$ cat src/rtl/noc_switch_allocator_if.sv
// Switch-allocator bundle: input-buffer head signals, downstream ready,
// grants, output valids and the five crossbar port selects.
// Optional NOC_ALLOC_WATCHDOG_EN adds the per-output alloc_timeout pulse.
interface noc_switch_allocator_if;
   logic [4:0]  in_req;
   logic [14:0] in_dest;
   logic [4:0]  in_tail;
   logic [4:0]  out_ready;
   logic [4:0]  in_gnt;
   logic [4:0]  out_valid;
   logic [2:0]  N_port_select;
   logic [2:0]  S_port_select;
   logic [2:0]  E_port_select;
   logic [2:0]  W_port_select;
   logic [2:0]  L_port_select;
`ifdef NOC_ALLOC_WATCHDOG_EN
   logic [4:0]  alloc_timeout;
`endif

   modport master (
      output in_req, in_dest, in_tail, out_ready,
      input  in_gnt, out_valid,
      input  N_port_select, S_port_select, E_port_select, W_port_select, L_port_select
`ifdef NOC_ALLOC_WATCHDOG_EN
      , input alloc_timeout
`endif
   );

   modport slave (
      input  in_req, in_dest, in_tail, out_ready,
      output in_gnt, out_valid,
      output N_port_select, S_port_select, E_port_select, W_port_select, L_port_select
`ifdef NOC_ALLOC_WATCHDOG_EN
      , output alloc_timeout
`endif
   );
endinterface

$ cat src/rtl/noc_switch_allocator.sv
// 5-port NoC switch allocator: per-output round-robin arbitration with
// wormhole locking from head to tail. Ports N=0,S=1,E=2,W=3,L=4.
// Optional NOC_ALLOC_WATCHDOG_EN: forced unlock after TIMEOUT_CYCLES
// locked cycles in which the owner presents no flit.
module noc_switch_allocator #(
   parameter logic [2:0]  PTR_RESET      = 3'd0,
   parameter int unsigned TIMEOUT_CYCLES = 16,
   parameter int unsigned TIMEOUT_W      = 5
) (
   input  logic                   clk,
   input  logic                   rst,
   noc_switch_allocator_if.slave  bus
);

   typedef enum logic {ST_IDLE, ST_LOCKED} state_t;

   state_t     r_state [5];
   state_t     w_state_nxt [5];
   logic [2:0] r_owner [5];
   logic [2:0] w_owner_nxt [5];
   logic [2:0] r_ptr [5];
   logic [2:0] w_ptr_nxt [5];
   logic [2:0] w_dest [5];
   logic [2:0] w_pick [5];
   logic [2:0] w_sel [5];
   logic [4:0] w_any;
   logic [4:0] w_xfer;
   logic [4:0] w_gnt;
`ifdef NOC_ALLOC_WATCHDOG_EN
   logic [TIMEOUT_W-1:0] r_wd [5];
   logic [TIMEOUT_W-1:0] w_wd_nxt [5];
   logic [4:0]           r_timeout;
   logic [4:0]           w_timeout_nxt;
`endif

   function automatic logic [2:0] f_inc5(input logic [2:0] x);
      return (x >= 3'd4) ? 3'd0 : x + 3'd1;
   endfunction

   // Unpack per-input destination fields.
   always_comb begin
      for (int unsigned p = 0; p < 5; p++) begin
         w_dest[p] = bus.in_dest[3*p +: 3];
      end
   end

   // Round-robin pick per output: first eligible input scanning from ptr.
   always_comb begin
      logic [2:0] w_idx;
      for (int unsigned o = 0; o < 5; o++) begin
         w_any[o]  = 1'b0;
         w_pick[o] = 3'(o);
         w_idx     = r_ptr[o];
         for (int unsigned i = 0; i < 5; i++) begin
            if (!w_any[o] && (w_idx < 3'd5) && bus.in_req[w_idx] &&
                (w_dest[w_idx] == 3'(o)) && (w_idx != 3'(o))) begin
               w_any[o]  = 1'b1;
               w_pick[o] = w_idx;
            end
            w_idx = f_inc5(w_idx);
         end
      end
   end

   // Locked outputs steer the crossbar and transfer when owner flit and ready line up.
   always_comb begin
      w_gnt = '0;
      for (int unsigned o = 0; o < 5; o++) begin
         w_xfer[o] = 1'b0;
         w_sel[o]  = 3'(o);
         if (r_state[o] == ST_LOCKED) begin
            w_sel[o] = r_owner[o];
            if (bus.in_req[r_owner[o]] && (w_dest[r_owner[o]] == 3'(o)) &&
                bus.out_ready[o]) begin
               w_xfer[o]           = 1'b1;
               w_gnt[r_owner[o]]   = 1'b1;
            end
         end
      end
   end

   // Per-output next state: lock on arbitration win, release on tail (or watchdog).
   always_comb begin
`ifdef NOC_ALLOC_WATCHDOG_EN
      w_timeout_nxt = '0;
`endif
      for (int unsigned o = 0; o < 5; o++) begin
         w_state_nxt[o] = r_state[o];
         w_owner_nxt[o] = r_owner[o];
         w_ptr_nxt[o]   = r_ptr[o];
`ifdef NOC_ALLOC_WATCHDOG_EN
         w_wd_nxt[o]    = r_wd[o];
`endif
         case (r_state[o])
            ST_IDLE: begin
               if (w_any[o]) begin
                  w_state_nxt[o] = ST_LOCKED;
                  w_owner_nxt[o] = w_pick[o];
`ifdef NOC_ALLOC_WATCHDOG_EN
                  w_wd_nxt[o]    = '0;
`endif
               end
            end
            ST_LOCKED: begin
               if (w_xfer[o]) begin
`ifdef NOC_ALLOC_WATCHDOG_EN
                  w_wd_nxt[o] = '0;
`endif
                  if (bus.in_tail[r_owner[o]]) begin
                     w_state_nxt[o] = ST_IDLE;
                     w_ptr_nxt[o]   = f_inc5(r_owner[o]);
                  end
               end
`ifdef NOC_ALLOC_WATCHDOG_EN
               else if (!bus.in_req[r_owner[o]]) begin
                  if (r_wd[o] == TIMEOUT_W'(TIMEOUT_CYCLES - 1)) begin
                     w_state_nxt[o]   = ST_IDLE;
                     w_ptr_nxt[o]     = f_inc5(r_owner[o]);
                     w_wd_nxt[o]      = '0;
                     w_timeout_nxt[o] = 1'b1;
                  end else begin
                     w_wd_nxt[o] = r_wd[o] + TIMEOUT_W'(1);
                  end
               end
`endif
            end
            default: w_state_nxt[o] = ST_IDLE;
         endcase
      end
   end

   // State registers; reset drops every lock immediately.
   always_ff @(posedge clk or posedge rst) begin
      if (rst) begin
         for (int unsigned o = 0; o < 5; o++) begin
            r_state[o] <= ST_IDLE;
            r_owner[o] <= 3'(o);
            r_ptr[o]   <= PTR_RESET;
`ifdef NOC_ALLOC_WATCHDOG_EN
            r_wd[o]    <= '0;
`endif
         end
`ifdef NOC_ALLOC_WATCHDOG_EN
         r_timeout <= '0;
`endif
      end else begin
         for (int unsigned o = 0; o < 5; o++) begin
            r_state[o] <= w_state_nxt[o];
            r_owner[o] <= w_owner_nxt[o];
            r_ptr[o]   <= w_ptr_nxt[o];
`ifdef NOC_ALLOC_WATCHDOG_EN
            r_wd[o]    <= w_wd_nxt[o];
`endif
         end
`ifdef NOC_ALLOC_WATCHDOG_EN
         r_timeout <= w_timeout_nxt;
`endif
      end
   end

   assign bus.in_gnt        = w_gnt;
   assign bus.out_valid     = w_xfer;
   assign bus.N_port_select = w_sel[0];
   assign bus.S_port_select = w_sel[1];
   assign bus.E_port_select = w_sel[2];
   assign bus.W_port_select = w_sel[3];
   assign bus.L_port_select = w_sel[4];
`ifdef NOC_ALLOC_WATCHDOG_EN
   assign bus.alloc_timeout = r_timeout;
`endif

endmodule

$ cat src/flat_wrapper.sv
// flat-port wrapper written by rule: the top's interface ports become plain ports
module noc_switch_allocator_flat 
#(
   parameter logic [2:0]  PTR_RESET      = 3'd0,
   parameter int unsigned TIMEOUT_CYCLES = 16,
   parameter int unsigned TIMEOUT_W      = 5
)
  (clk, rst, bus_in_req, bus_in_dest, bus_in_tail, bus_out_ready, bus_in_gnt, bus_out_valid, bus_N_port_select, bus_S_port_select, bus_E_port_select, bus_W_port_select, bus_L_port_select);
  noc_switch_allocator_if bus_i ();
  input  logic clk;
  input  logic rst;
  input wire logic [$bits(bus_i.in_req)-1:0] bus_in_req;
  input wire logic [$bits(bus_i.in_dest)-1:0] bus_in_dest;
  input wire logic [$bits(bus_i.in_tail)-1:0] bus_in_tail;
  input wire logic [$bits(bus_i.out_ready)-1:0] bus_out_ready;
  output wire logic [$bits(bus_i.in_gnt)-1:0] bus_in_gnt;
  output wire logic [$bits(bus_i.out_valid)-1:0] bus_out_valid;
  output wire logic [$bits(bus_i.N_port_select)-1:0] bus_N_port_select;
  output wire logic [$bits(bus_i.S_port_select)-1:0] bus_S_port_select;
  output wire logic [$bits(bus_i.E_port_select)-1:0] bus_E_port_select;
  output wire logic [$bits(bus_i.W_port_select)-1:0] bus_W_port_select;
  output wire logic [$bits(bus_i.L_port_select)-1:0] bus_L_port_select;
  assign bus_i.in_req = bus_in_req;
  assign bus_i.in_dest = bus_in_dest;
  assign bus_i.in_tail = bus_in_tail;
  assign bus_i.out_ready = bus_out_ready;
  assign bus_in_gnt = bus_i.in_gnt;
  assign bus_out_valid = bus_i.out_valid;
  assign bus_N_port_select = bus_i.N_port_select;
  assign bus_S_port_select = bus_i.S_port_select;
  assign bus_E_port_select = bus_i.E_port_select;
  assign bus_W_port_select = bus_i.W_port_select;
  assign bus_L_port_select = bus_i.L_port_select;
  noc_switch_allocator #(.PTR_RESET(PTR_RESET), .TIMEOUT_CYCLES(TIMEOUT_CYCLES), .TIMEOUT_W(TIMEOUT_W)) u_core (.clk(clk), .rst(rst), .bus(bus_i));
endmodule
$ cat config.mk
export PLATFORM = ihp-sg13g2
export DESIGN_NAME = noc_switch_allocator_flat
export DESIGN_NICKNAME = d
export VERILOG_FILES = /design/src/rtl/noc_switch_allocator_if.sv /design/src/rtl/noc_switch_allocator.sv /design/src/flat_wrapper.sv
export SDC_FILE = /design/constraint.sdc
export NUM_CORES = 1
export LEC_CHECK = 0
export BUFFER_PORTS_ARGS = -buffer_cell sg13g2_buf_4
export CAP_MARGIN = 0
export CORE_MARGIN = 20
export CORE_UTILIZATION = 68
export DETAILED_ROUTE_END_ITERATION = 6
export PLACE_DENSITY = 0.88
export SLEW_MARGIN = 20
export SYNTH_ARGS = -nofsm -noshare
export SYNTH_HDL_FRONTEND = slang
export SYNTH_SLANG_ARGS = --single-unit
$ cat constraint.sdc
create_clock -name clk -period 3.2 [get_ports clk]
set_input_delay 0.32 -clock clk [delete_from_list [all_inputs] [get_ports clk]]
set_output_delay 0.32 -clock clk [all_outputs]
set_load 0.02 [all_outputs]
Word-level counts from Yosys, hierarchy flattened
Index checks and enable logic that the tools add are counted.
{ "word_totals": {"reg_bits": 35, "in_bits": 32, "out_inout_bits": 25, "elab_cells": 679} }
{ "classes": {"addsub": 25, "n_lt_le_gt_ge": 115, "n_eq_ne": 44, "mux": 290, "n_bitwise": 39, "n_reduce_logical": 151} }
{ "ops": {"columns": ["operator", "n"], "rows": [
  ["two-way mux 3 bit", 115],
  ["binary-select mux 3 bit (select 3 bit)", 30],
  [">= comparator 4 bit (second input constant)", 30],
  ["less-than comparator 3 x 4 -> 1 bit (second input constant)", 30],
  ["NOT 3 -> 4 bit", 30],
  ["logical AND 1 bit", 110],
  ["binary-select mux 1 bit (select 3 bit)", 35],
  ["two-way mux 1 bit", 90],
  ["adder 3 x 1 -> 3 bit (second input constant)", 25],
  [">= comparator 3 bit (second input constant)", 25],
  ["less-than comparator 3 bit (second input constant)", 25],
  ["two-way mux 5 bit", 10],
  ["== test 3 x 2 -> 1 bit (second input constant)", 12],
  ["inequality test 3 x 2 -> 1 bit (second input constant)", 10],
  ["zero test 1 bit", 20],
  ["OR 5 bit", 4],
  ["== test 3 x 1 -> 1 bit (second input constant)", 6],
  ["== test 3 bit (second input constant)", 6],
  ["zero test 3 bit", 6],
  ["demux 1 bit (select 3 bit)", 5],
  [">= comparator 3 x 1 -> 1 bit (second input constant)", 5],
  ["inequality test 3 x 1 -> 1 bit (second input constant)", 5],
  ["inequality test 3 bit (second input constant)", 5],
  ["AND reduction 3 bit", 5],
  ["4 further kinds", 20]
]} }

Logic depth before layout (Yosys ltp)
Gate-level depths: netlist (run 1).
{ "depth": {"depth_word": 34, "depth_mapped": 13, "mapped_depth_nobuf": 8} }

Least setup slack after synthesis (run 1)
Ideal clock, no wire load.
{ "synth_path": {"kind": "in2out", "start": "input port bus_in_req[3]", "end": "output port bus_in_gnt[4]", "arrival_ps": 1388, "required_ps": 2880, "slack_ps": 1492, "path_stages": 9, "n_path_buf": 2, "path_cell_list": "buf_8 nor2b_2 buf_4 nand2_2 mux4_1 or2_1 a21oi_1 nand3_1 nand4_1"} }
{ "synth_via": {"elab_chain_cells": 18, "word_cells_on_any_way": 34, "cone_classes": "mux: 20; bitwise: 4; reduce/logical: 10"} }
{ "synth_lines": {"columns": ["element", "line", "source"], "rows": [
  ["start: declaration", "flat_wrapper.sv:12", "input wire logic [$bits(bus_i.in_req)-1:0] bus_in_req;"],
  ["binary-select mux 1 bit (select 3 bit)", "noc_switch_allocator.sv:73", "if (bus.in_req[r_owner[o]] && (w_dest[r_owner[o]] == 3'(o)) &&"],
  ["two-way mux 1 bit (implied by the code)", "noc_switch_allocator.sv:73", null],
  ["logical AND 1 bit (2 in series)", "noc_switch_allocator.sv:73", null],
  ["two-way mux 5 bit", "noc_switch_allocator.sv:73", null],
  ["two-way mux 5 bit", "noc_switch_allocator.sv:71", "if (r_state[o] == ST_LOCKED) begin"],
  ["OR 5 bit (no line)", null, null],
  ["two-way mux 5 bit", "noc_switch_allocator.sv:73", null],
  ["two-way mux 5 bit", "noc_switch_allocator.sv:71", null],
  ["OR 5 bit (no line)", null, null],
  ["two-way mux 5 bit", "noc_switch_allocator.sv:73", null],
  ["two-way mux 5 bit", "noc_switch_allocator.sv:71", null],
  ["OR 5 bit (no line)", null, null],
  ["two-way mux 5 bit", "noc_switch_allocator.sv:73", null],
  ["two-way mux 5 bit", "noc_switch_allocator.sv:71", null],
  ["OR 5 bit (no line)", null, null],
  ["two-way mux 5 bit", "noc_switch_allocator.sv:73", null],
  ["two-way mux 5 bit *", "noc_switch_allocator.sv:71", null],
  ["end: declaration", "flat_wrapper.sv:16", "output wire logic [$bits(bus_i.in_gnt)-1:0] bus_in_gnt;"]
]} }
Every way passes the cells marked *; elsewhere a longest branch is shown, timed or not. The select of a mux whose other input is x is not followed.

Worst setup path after layout (run 1)
{ "layout_path": {"start": "input port bus_in_dest[2]", "end": "output port bus_in_gnt[2]"} }
{ "layout_via": {"elab_chain_cells": 20, "word_cells_on_any_way": 44, "cone_classes": "eq/ne: 4; mux: 25; bitwise: 4; reduce/logical: 11"} }
{ "layout_lines": {"columns": ["element", "line", "source"], "rows": [
  ["start: declaration", "flat_wrapper.sv:13", "input wire logic [$bits(bus_i.in_dest)-1:0] bus_in_dest;"],
  ["binary-select mux 3 bit (select 3 bit)", "noc_switch_allocator.sv:73", null],
  ["two-way mux 3 bit (implied by the code) (2 in series)", "noc_switch_allocator.sv:73", null],
  ["zero test 3 bit", "noc_switch_allocator.sv:73", null],
  ["logical AND 1 bit (2 in series)", "noc_switch_allocator.sv:73", null],
  ["two-way mux 5 bit", "noc_switch_allocator.sv:73", null],
  ["two-way mux 5 bit", "noc_switch_allocator.sv:71", null],
  ["OR 5 bit (no line)", null, null],
  ["two-way mux 5 bit", "noc_switch_allocator.sv:73", null],
  ["[2 not listed]", null, null],
  ["two-way mux 5 bit", "noc_switch_allocator.sv:73", null],
  ["two-way mux 5 bit", "noc_switch_allocator.sv:71", null],
  ["OR 5 bit (no line)", null, null],
  ["two-way mux 5 bit", "noc_switch_allocator.sv:73", null],
  ["two-way mux 5 bit", "noc_switch_allocator.sv:71", null],
  ["OR 5 bit (no line)", null, null],
  ["two-way mux 5 bit", "noc_switch_allocator.sv:73", null],
  ["two-way mux 5 bit *", "noc_switch_allocator.sv:71", null]
]} }
Marked as above.

==> reports/qor.yml, run 1 <==
detailed_routing:
  metal4RoutedLength_um: 1976
  detailroute.wirelength.metal3_um: 9556
  wl_um: 22390
  avgViaCountPerCell: 7.414
  avgRoutedWirePerCell_um: 27.40
  detail-route-antenna-nets: 0
  detail_route.wirelength.metal2_um: 10530
  first_pass_iters: 5
  initialDrtViolationCount: 532
  route.detailed.drc: 0
  routed-via-count: 6057
yosys:
  count_of_unique_library_cells_instantiated_by_yosys: 40
  synth_cells: 778
  post_synth.cell_area_avg_um2: 12.30
  synth_top_cells_by_area: "dfrbpq_1 18%, mux2_1 7.0%, o21ai_1 5.5%, nor2_1 5.4%, mux4_1 4.4%"
  synth_top_area_cell: "dfrbpq_1"
  dominantRegCellSynth: "dfrbpq_1"
  ys_ff_latch: 35
  synthesis.area_mm2: 0.009566
  yosysSeqAreaShare_pct: 17.93
  yosys_warnings: 1
  post-synth-top-area-fraction_pct: 17.93
  synth.net_count: 810
timing:
  finalMaxSlewViolations: 0
  timing.final.crit_period_ns: 2.084
  finalHoldViolCount: 0
  post-route-period-util_pct: 65.13
  fin_hold_ws_ns: 0.3236
  finalClockSkew_ns: 0.007162
  worstMarginPinSlew_ns: 0.4160
  fmaxAchievable_mhz: 479.8
  max-slew-margin-rel_pct: 83.41
  unrepaired_setup_endpoints_after_global_routing: "false"
  drv_fanout: 0
  final.setup.tns_ns: 0
  finalSetupViolCount: 0
finish:
  nNetsFinal: 846
  layout.cells.most_common: "nor2_1"
  drive_gt1_share_pct: 12.12
  fillers: 652
  layout_common_cells: "71 x nor2_1, 65 x buf_4, 58 x o21ai_1"
  syn_to_final_growth_pct: 3.604
  antenna-diode-count: 0
grt:
  grt_pass1_vias: 5567
  grt_start_max_net_pins: 9
  grt_overflow_total: 0
  grt_use_total_pct: 11.66
  number_of_antenna_violations_at_the_first_check_in_global_routing: 0
  grt_first_pass_wirelength_um: 35220
clock_tree:
  cts_hold_buffers: 0
  tritoncts_clock_tree: "built"
  ctsRootBufferMaster: "buf_4"
  path_clk_slew_ns: 0.04
  numCtsBuffers: 9
  clock-sinks: 35
  clockBufferDepth: 2
  cts_setup_buffers: 0
  cts_repair_resize_count: 0
  cts_htree_levels: 3
  worst_skew_pair.late_latency_ns: 0.23
critical_path:
  setup.worst_path.start_class: "input port"
  cp_data_arrival_time_ns: 1.76
  r2r-start: "u_core.r_ptr[7]"
  worstSetupPathType: "in -> out"
  startpoint: "bus_in_dest[2]"
  critPathCaptureType: "output port"
  timing.critical_path.required_ns: 2.88
  critical_path.max_fanout: 8
floorplan:
  initial_utilization_pct: 71.44
  n_tap_cell: 0
  die_height_um: 158.6
  core.rowCount: 30
  design.die.area_mm2: 0.02516
  die-width_um: 158.6
  fp.coreArea_mm2: 0.01339
  io_pins: 57
place:
  detailedPlacementHpwl_um: 18000
  finalWeightedCongestion: 0.5863
  port_buffers: 56
worst_hold_path:
  timing.hold.worst.class: "reg -> reg"
  hold_start: "u_core.r_owner[6]"
power:
  power.ir.vdd_worst_mv: 7.157
  cellLeakagePower_nw: 273.8
  power-per-cell-area_mw_per_mm2: 288.5
outcome:
  run_status: "complete, no violations"
flow_run:
  maxCapViolCount: 0
-- through the flow --
step	cell area [µm²]	util (%)	setup slack, ns	power, mW	instances
after floorplan	9566	-	1.492	2.258	778
after global placement	9752	72.83	1.223	2.528	803
after detailed placement	9752	72.83	1.149	2.591	803
after CTS	9910	74.01	1.140	2.827	817
after global routing	9910	74.01	1.026	3.033	817
final	9910	74.01	1.116	2.859	817
-- cell type report --
cell class	instances	area, µm²	share of cell area, %
multi-input cells	622	6633	66.94
flip-flops and latches	35	1715	17.30
repair buffers	108	1190	12.01
inverters	38	214.1	2.160
clock buffers	9	130.6	1.318
clock inverters	5	27.22	0.2746
-- Yosys cell counts (12+ instances only) --
| cell type | n |
|---|---|
| a21oi_1 | 39 |
| and3_1 | 13 |
| buf_2 | 23 |
| and2_1 | 36 |
| a21o_1 | 18 |
| nor2b_1 | 28 |
| buf_1 | 31 |
| mux2_1 | 37 |
| nand2b_1 | 28 |
| nand4_1 | 21 |
| dfrbpq_1 | 35 |
| nor2_1 | 71 |
| nor4_1 | 12 |
| o21ai_1 | 58 |
| a22oi_1 | 33 |
| buf_4 | 15 |
| nand2_1 | 57 |
| or2_1 | 20 |
| buf_8 | 13 |
| inv_1 | 34 |
| nor3_1 | 33 |
| a221oi_1 | 20 |
| nand3_1 | 37 |
-- state kept, by name (all words and copies together) (netlist names) --
signal and count:
u_core.r_ptr 15, u_core.r_state 5, u_core.r_owner 15
-- final timing paths --
check                                     to  slack (ns)  depth (start not counted)
max                            bus_in_gnt[2]        1.12                          8
min                        u_core.r_owner[6]        0.32                          2
max reg2reg                u_core.r_owner[6]        1.40                         10
min reg2reg                u_core.r_owner[6]        0.32                          2
max in group asynchronous  u_core.r_owner[6]        1.92                          5
min in group asynchronous    u_core.r_ptr[5]        0.47                          2
-- critical path, stage by stage --
cell and delay, ns:
buf_4 0.08, nand3b_1 0.23, or2_1 0.24, mux4_1 0.24, nor3_1 0.27, nand3b_1 0.16
nand4_1 0.09, buf_4 0.12
-- layer usage --
metal / share of wire, % / track usage (%) / vias to the layer above
Metal5: 1.5 / 0.3318 / -
Metal4: 8.8 / 0.5538 / 34
Metal3: 43 / 17.55 / 387
Metal2: 47 / 29.67 / 2784
Metal1: - / - / 2852
-- cell families after synthesis --
family	count (synthesis)	share of synthesized area, %
mux	48	11.40
simple gates	400	38.66
xor+xnor	3	0.4553
compound gates	171	18.82
buf+inv	121	12.73
flops	35	17.93
-- power by group --
part,switching [mW],internal [mW],total (mW)
logic,0.928,0.764,1.69
registers,0.151,0.784,0.935
clock network,0.123,0.108,0.232
Note: power is estimated with default switching activity, not from simulation.
==> run 2: changes to the inputs <==
- CORE_UTILIZATION: 68 -> 63
- PLACE_DENSITY: 0.88 -> 0.83
- clock period: 3.2 -> 1.94 ns (I/O delays scaled with it)
==> reports/qor.yml, run 2 (synthesis results as in run 1) <==
outcome:
  run_status: "complete, no violations"
clock_tree:
  path_clk_slew_ns: 0.04
  clockBufferDepth: 2
  ctsRootBufferMaster: "buf_4"
  clock-sinks: 35
  worst_skew_pair.late_latency_ns: 0.23
  cts_hold_buffers: 0
  numCtsBuffers: 9
  cts_htree_levels: 3
  tritoncts_clock_tree: "built"
critical_path:
  startpoint: "bus_in_dest[2]"
  timing.critical_path.mode_cell: "buf_4"
  critical-path-slowest-cell: "nor3_1"
  cp_cell_sequence: "buf_4 -> nand3b_1 -> or2_1 -> mux4_1 -> nor3_1 -> a22oi_1 -> nand4_1 -> buf_4"
  timing.critical_path.max_delay_family: "simple AND/OR/NAND/NOR gates"
  critPathCaptureType: "output port"
  critical_path.n_buffers_inverters: 2
  critPathMaxStageDelay_ns: 0.34
  setup.worst_path.start_class: "input port"
  cp_data_arrival_time_ns: 1.68
  r2r_cells: 9
  worstSetupPathType: "in -> out"
  timing.critical_path.required_ns: 1.75
  timing.rr.end: "u_core.r_owner[8]"
  critical_path.max_fanout: 8
  r2r-start: "u_core.r_ptr[7]"
  ff2ff_setup_slack_ns: 0.25
timing:
  finalSetupViolCount: 0
  timing.final.crit_period_ns: 1.871
  max-slew-margin-rel_pct: 83.45
  drv_fanout: 0
  final.setup.tns_ns: 0
  finalHoldViolCount: 0
  finalMaxSlewViolations: 0
  post-route-period-util_pct: 96.43
  fin_hold_ws_ns: 0.3241
  worstMarginPinSlew_ns: 0.4149
  unrepaired_setup_endpoints_after_global_routing: "false"
  fin_ws_ns: 0.06930
  finalClockSkew_ns: 0.005385
  fmaxAchievable_mhz: 534.6
place:
  pre_cts_slack_ns: 0.1356
  port_buffers: 56
  detailedPlacementHpwl_um: 18430
  detailed_place.area_mm2: 0.009818
  placedCellCount: 811
  finalWeightedCongestion: 0.5427
grt:
  global_route.peak_usage_layer: "Metal2"
  grt_overflow_total: 0
  grt_first_pass_wirelength_um: 36090
  global_route.usage.metal2_pct: 28.77
  use_metal3_pct: 18.39
  grt_pass1_vias: 5632
  global_route.usage.metal4_pct: 0.3274
  grt_start_max_net_pins: 9
  grt_use_total_pct: 11.56
  number_of_antenna_violations_at_the_first_check_in_global_routing: 0
detailed_routing:
  routed-via-count: 6056
  initialDrtViolationCount: 580
  detail-route-antenna-nets: 0
  first_pass_iters: 5
  route.detailed.drc: 0
  wl_um: 22830
  avgRoutedWirePerCell_um: 27.67
  avgViaCountPerCell: 7.341
floorplan:
  n_tap_cell: 0
  fp.coreArea_mm2: 0.01440
  design.die.area_mm2: 0.02664
  io_pins: 57
  core.rowCount: 31
  die-width_um: 163.2
  initial_utilization_pct: 66.43
  die_height_um: 163.2
finish:
  layout_common_cells: "69 x nor2_1, 67 x buf_4, 58 x o21ai_1, 58 x buf_1, 57 x nand2_1"
  antenna-diode-count: 0
  area_of_the_multi_input_gates_mm2: 0.006641
  layout.area.seq_mm2: 0.001716
  post-route-util_pct: 69.43
  final_cell_area_mm2: 0.009997
  fillers: 727
  largest_registers: "u_core.r_owner (15), u_core.r_ptr (15), u_core.r_state (5)"
  drive_gt1_share_pct: 12.97
  layout.cells.most_common: "nor2_1"
  syn_to_final_growth_pct: 4.514
  nNetsFinal: 854
  layoutNonFillerInstCount: 825
worst_hold_path:
  timing.hold.worst.class: "in -> async"
power:
  power-per-cell-area_mw_per_mm2: 475.0
  cellLeakagePower_nw: 332.6
  total_power_mw: 4.748
  power.ir.vdd_worst_mv: 6.562
flow_run:
  maxCapViolCount: 0
## run 2: cell count changes in the layout (fill, tap and decap cells not counted), sizes merged
cell / delta
buf: +8
## run 2: worst reg2reg max path: cells and delay by family (launching register included)
kind	cells	stage delay, ns
AO/OA/AOI/OAI	5	0.73
flip-flops	1	0.28
buffers and inverters	2	0.23
multiplexers	1	0.17
AND/OR/NAND/NOR	1	0.16
## run 2: timing repair
action | in CTS | in global routing
cloned | 0 | 0
pin swaps | 1 | 4
setup buffers | 0 | 0
gates resized for setup | 1 | 7
setup endpoints to repair | 1 | 4
## run 2: worst max-delay path by stage
stage / end / slack (ns) / cells past startpoint
3_5_place_dp: bus_in_gnt[1] / 0.14 / 8
3_3_place_gp: bus_in_gnt[2] / 0.20 / 8
2_1_floorplan: u_core.r_ptr[7] / 0.41 / 10
5_1_grt: bus_in_gnt[4] / 0.004 / 10
6_report: bus_in_gnt[1] / 0.07 / 8
4_1_cts: bus_in_gnt[1] / 0.05 / 9
## run 2: per-layer routing
| layer | vias up | wire [µm] |
|---|---|---|
| Metal5 | - | 189 |
| Metal4 | 19 | 2098 |
| Metal3 | 413 | 10230 |
| Metal2 | 2766 | 10310 |
| Metal1 | 2858 | - |
## run 2: report_power, final
part           total (mW)  switching, mW  internal [mW]
Clock               0.374          0.196          0.178
Sequential           1.57          0.278           1.30
Combinational        2.80           1.52           1.28
## run 2: cell type report
cell class | instances | area share, %
repair buffers | 116 | 12.63
clock inverters | 5 | 0.2722
flip-flops and latches | 35 | 17.17
multi-input cells | 622 | 66.42
inverters | 38 | 2.196
clock buffers | 9 | 1.307
==> run 3: changes to the inputs <==
- clock period: 1.94 -> 1.9 ns (I/O delays scaled with it)
==> reports/qor.yml, run 3 (synthesis results as in run 1) <==
detailed_routing:
  detailroute.wirelength.metal3_um: 10220
  route.detailed.drc: 0
  detail_route.wirelength.metal2_um: 10120
  avgRoutedWirePerCell_um: 27.02
  routed-via-count: 6015
  avgViaCountPerCell: 7.238
  first_pass_iters: 5
  wl_um: 22460
  metal4RoutedLength_um: 1944
  initialDrtViolationCount: 516
  detail-route-antenna-nets: 0
critical_path:
  startpoint: "u_core.r_owner[0]"
  r2r-start: "u_core.r_ptr[7]"
  critical_path.max_fanout: 6
  timing.critical_path.required_ns: 1.71
  cp_data_arrival_time_ns: 1.61
  setup.worst_path.start_class: "flip-flop"
  critPathMaxStageDelay_ns: 0.24
  worstSetupPathType: "reg -> out"
  critical-path-slowest-cell: "dfrbpq_2"
  critPathCaptureType: "output port"
  cp_cell_sequence: "inv_2 -> nor4_2 -> or2_1 -> a22oi_1 -> nand3b_1 -> nor2_2 -> nand3_1 -> nand4_1 -> buf_4"
timing:
  worstMarginPinSlew_ns: 0.3506
  final.setup.tns_ns: 0
  timing.final.crit_period_ns: 1.799
  unrepaired_setup_endpoints_after_global_routing: "false"
  drv_fanout: 0
  finalClockSkew_ns: 0.008972
  finalHoldViolCount: 0
  finalSetupViolCount: 0
  post-route-period-util_pct: 94.69
  fmaxAchievable_mhz: 555.9
  max-slew-margin-rel_pct: 86.02
  finalMaxSlewViolations: 0
  fin_ws_ns: 0.1010
floorplan:
  n_tap_cell: 0
  die-width_um: 163.2
  io_pins: 57
  die_height_um: 163.2
  design.die.area_mm2: 0.02664
  core.rowCount: 31
  initial_utilization_pct: 66.43
  fp.coreArea_mm2: 0.01440
power:
  internal_power_consumption_mw: 2.823
  switching_share_pct: 41.86
  pwr-share-clk_pct: 8.1
  power.ir.vdd_worst_mv: 17.97
  cellLeakagePower_nw: 328.2
  power-per-cell-area_mw_per_mm2: 482.4
  share_comb_of_total_power_pct: 58.6
  switchingPower_mw: 2.033
  seq_power_share_pct: 33.2
finish:
  layoutNonFillerInstCount: 831
  layout.cells.most_common: "nor2_1"
  antenna-diode-count: 0
  layout_common_cells: "68 x nor2_1, 66 x buf_4, 61 x buf_1"
  nNetsFinal: 860
  syn_to_final_growth_pct: 5.235
  drive_gt1_share_pct: 13.84
  largest_registers: "u_core.r_owner (15), u_core.r_ptr (15), u_core.r_state (5)"
worst_hold_path:
  timing.hold.worst.class: "in -> async"
place:
  finalWeightedCongestion: 0.5285
  detailedPlacementHpwl_um: 18070
  pre_cts_slack_ns: 0.09993
  port_buffers: 56
  placedCellCount: 813
outcome:
  run_status: "complete, no violations"
grt:
  number_of_antenna_violations_at_the_first_check_in_global_routing: 0
  grt_pass1_vias: 5733
  grt_use_total_pct: 11.35
  grt_overflow_total: 0
  grt_start_max_net_pins: 9
  grt_first_pass_wirelength_um: 35680
clock_tree:
  cts_hold_buffers: 0
  worst_skew_pair.late_latency_ns: 0.23
  path_clk_slew_ns: 0.05
  cts_htree_levels: 3
  tritoncts_clock_tree: "built"
  ctsRootBufferMaster: "buf_4"
  clock-sinks: 35
  clockBufferDepth: 2
  numCtsBuffers: 9
flow_run:
  maxCapViolCount: 0
-- run 3: changes by cell type in the layout (fill, tap and decap cells not counted), moves of 2 or more --
cell	before	now
buf_1	58	61
buf_2	0	4
dfrbpq_1	34	32
dfrbpq_2	1	3
-- run 3: worst paths after layout --
| kind | endpoint | slack (ns) | depth (start not counted) |
|---|---|---|---|
| worst max-delay path | bus_in_gnt[4] | 0.10 | 9 |
| worst min-delay path | u_core.r_ptr[3] | 0.33 | 2 |
| worst max register to register | u_core.r_owner[8] | 0.15 | 9 |
| worst min register to register | u_core.r_state[2] | 0.35 | 2 |
| max in group asynchronous | u_core.r_owner[14] | 1.10 | 4 |
| min in group clk | u_core.r_state[2] | 0.35 | 2 |
-- run 3: worst max-delay path: cells and delay by family (launching register included) --
family	cells	cell delay (ns)
flops	1	0.24
simple gates	6	0.86
compound gates	1	0.06
buf+inv	2	0.21
-- run 3: area by class of cell --
cell class	count	area, µm²
clock buffer	9	130.6
fill	729	4333
sequential	35	1720
clock inverter	5	27.22
timing repair buffer	122	1306
multi-input combinational	622	6662
inverter	38	219.5
-- run 3: repair_timing --
action,4_1_cts,5_1_grt
gates resized for setup,1,12
endpoints found under the setup margin,3,5
setup buffers,0,4
pin swaps,0,5
-- run 3: per-layer routing --
metal	part of all wire, %	up-vias	global-route usage (%)
Metal5	0.76	-	0
Metal4	8.7	23	0.1895
Metal3	46	381	18.29
Metal2	45	2745	28.07
Metal1	-	2866	-
-- run 3: power groups by stage --
stage / sequential (mW) / combinational [mW] / clock [mW]
2_1_floorplan: 1.39 / 2.41 / 0
3_3_place_gp: 1.61 / 2.67 / 0
3_5_place_dp: 1.62 / 2.75 / 0
4_1_cts: 1.61 / 2.76 / 0.402
5_1_grt: 1.65 / 3.09 / 0.435
6_report: 1.61 / 2.85 / 0.395
-- run 3: per-stage QoR --
stage	power (mW)	cell area [µm²]	hold slack, ns	utilization, %
final	4.856	10070	0.3347	69.91
after global routing	5.177	10070	0.3379	69.91
after CTS	4.772	9992	0.3270	69.39
after detailed placement	4.367	9832	0.3391	68.28
after global placement	4.280	9832	0.3350	68.28
after floorplan	3.804	9566	0.3029	-
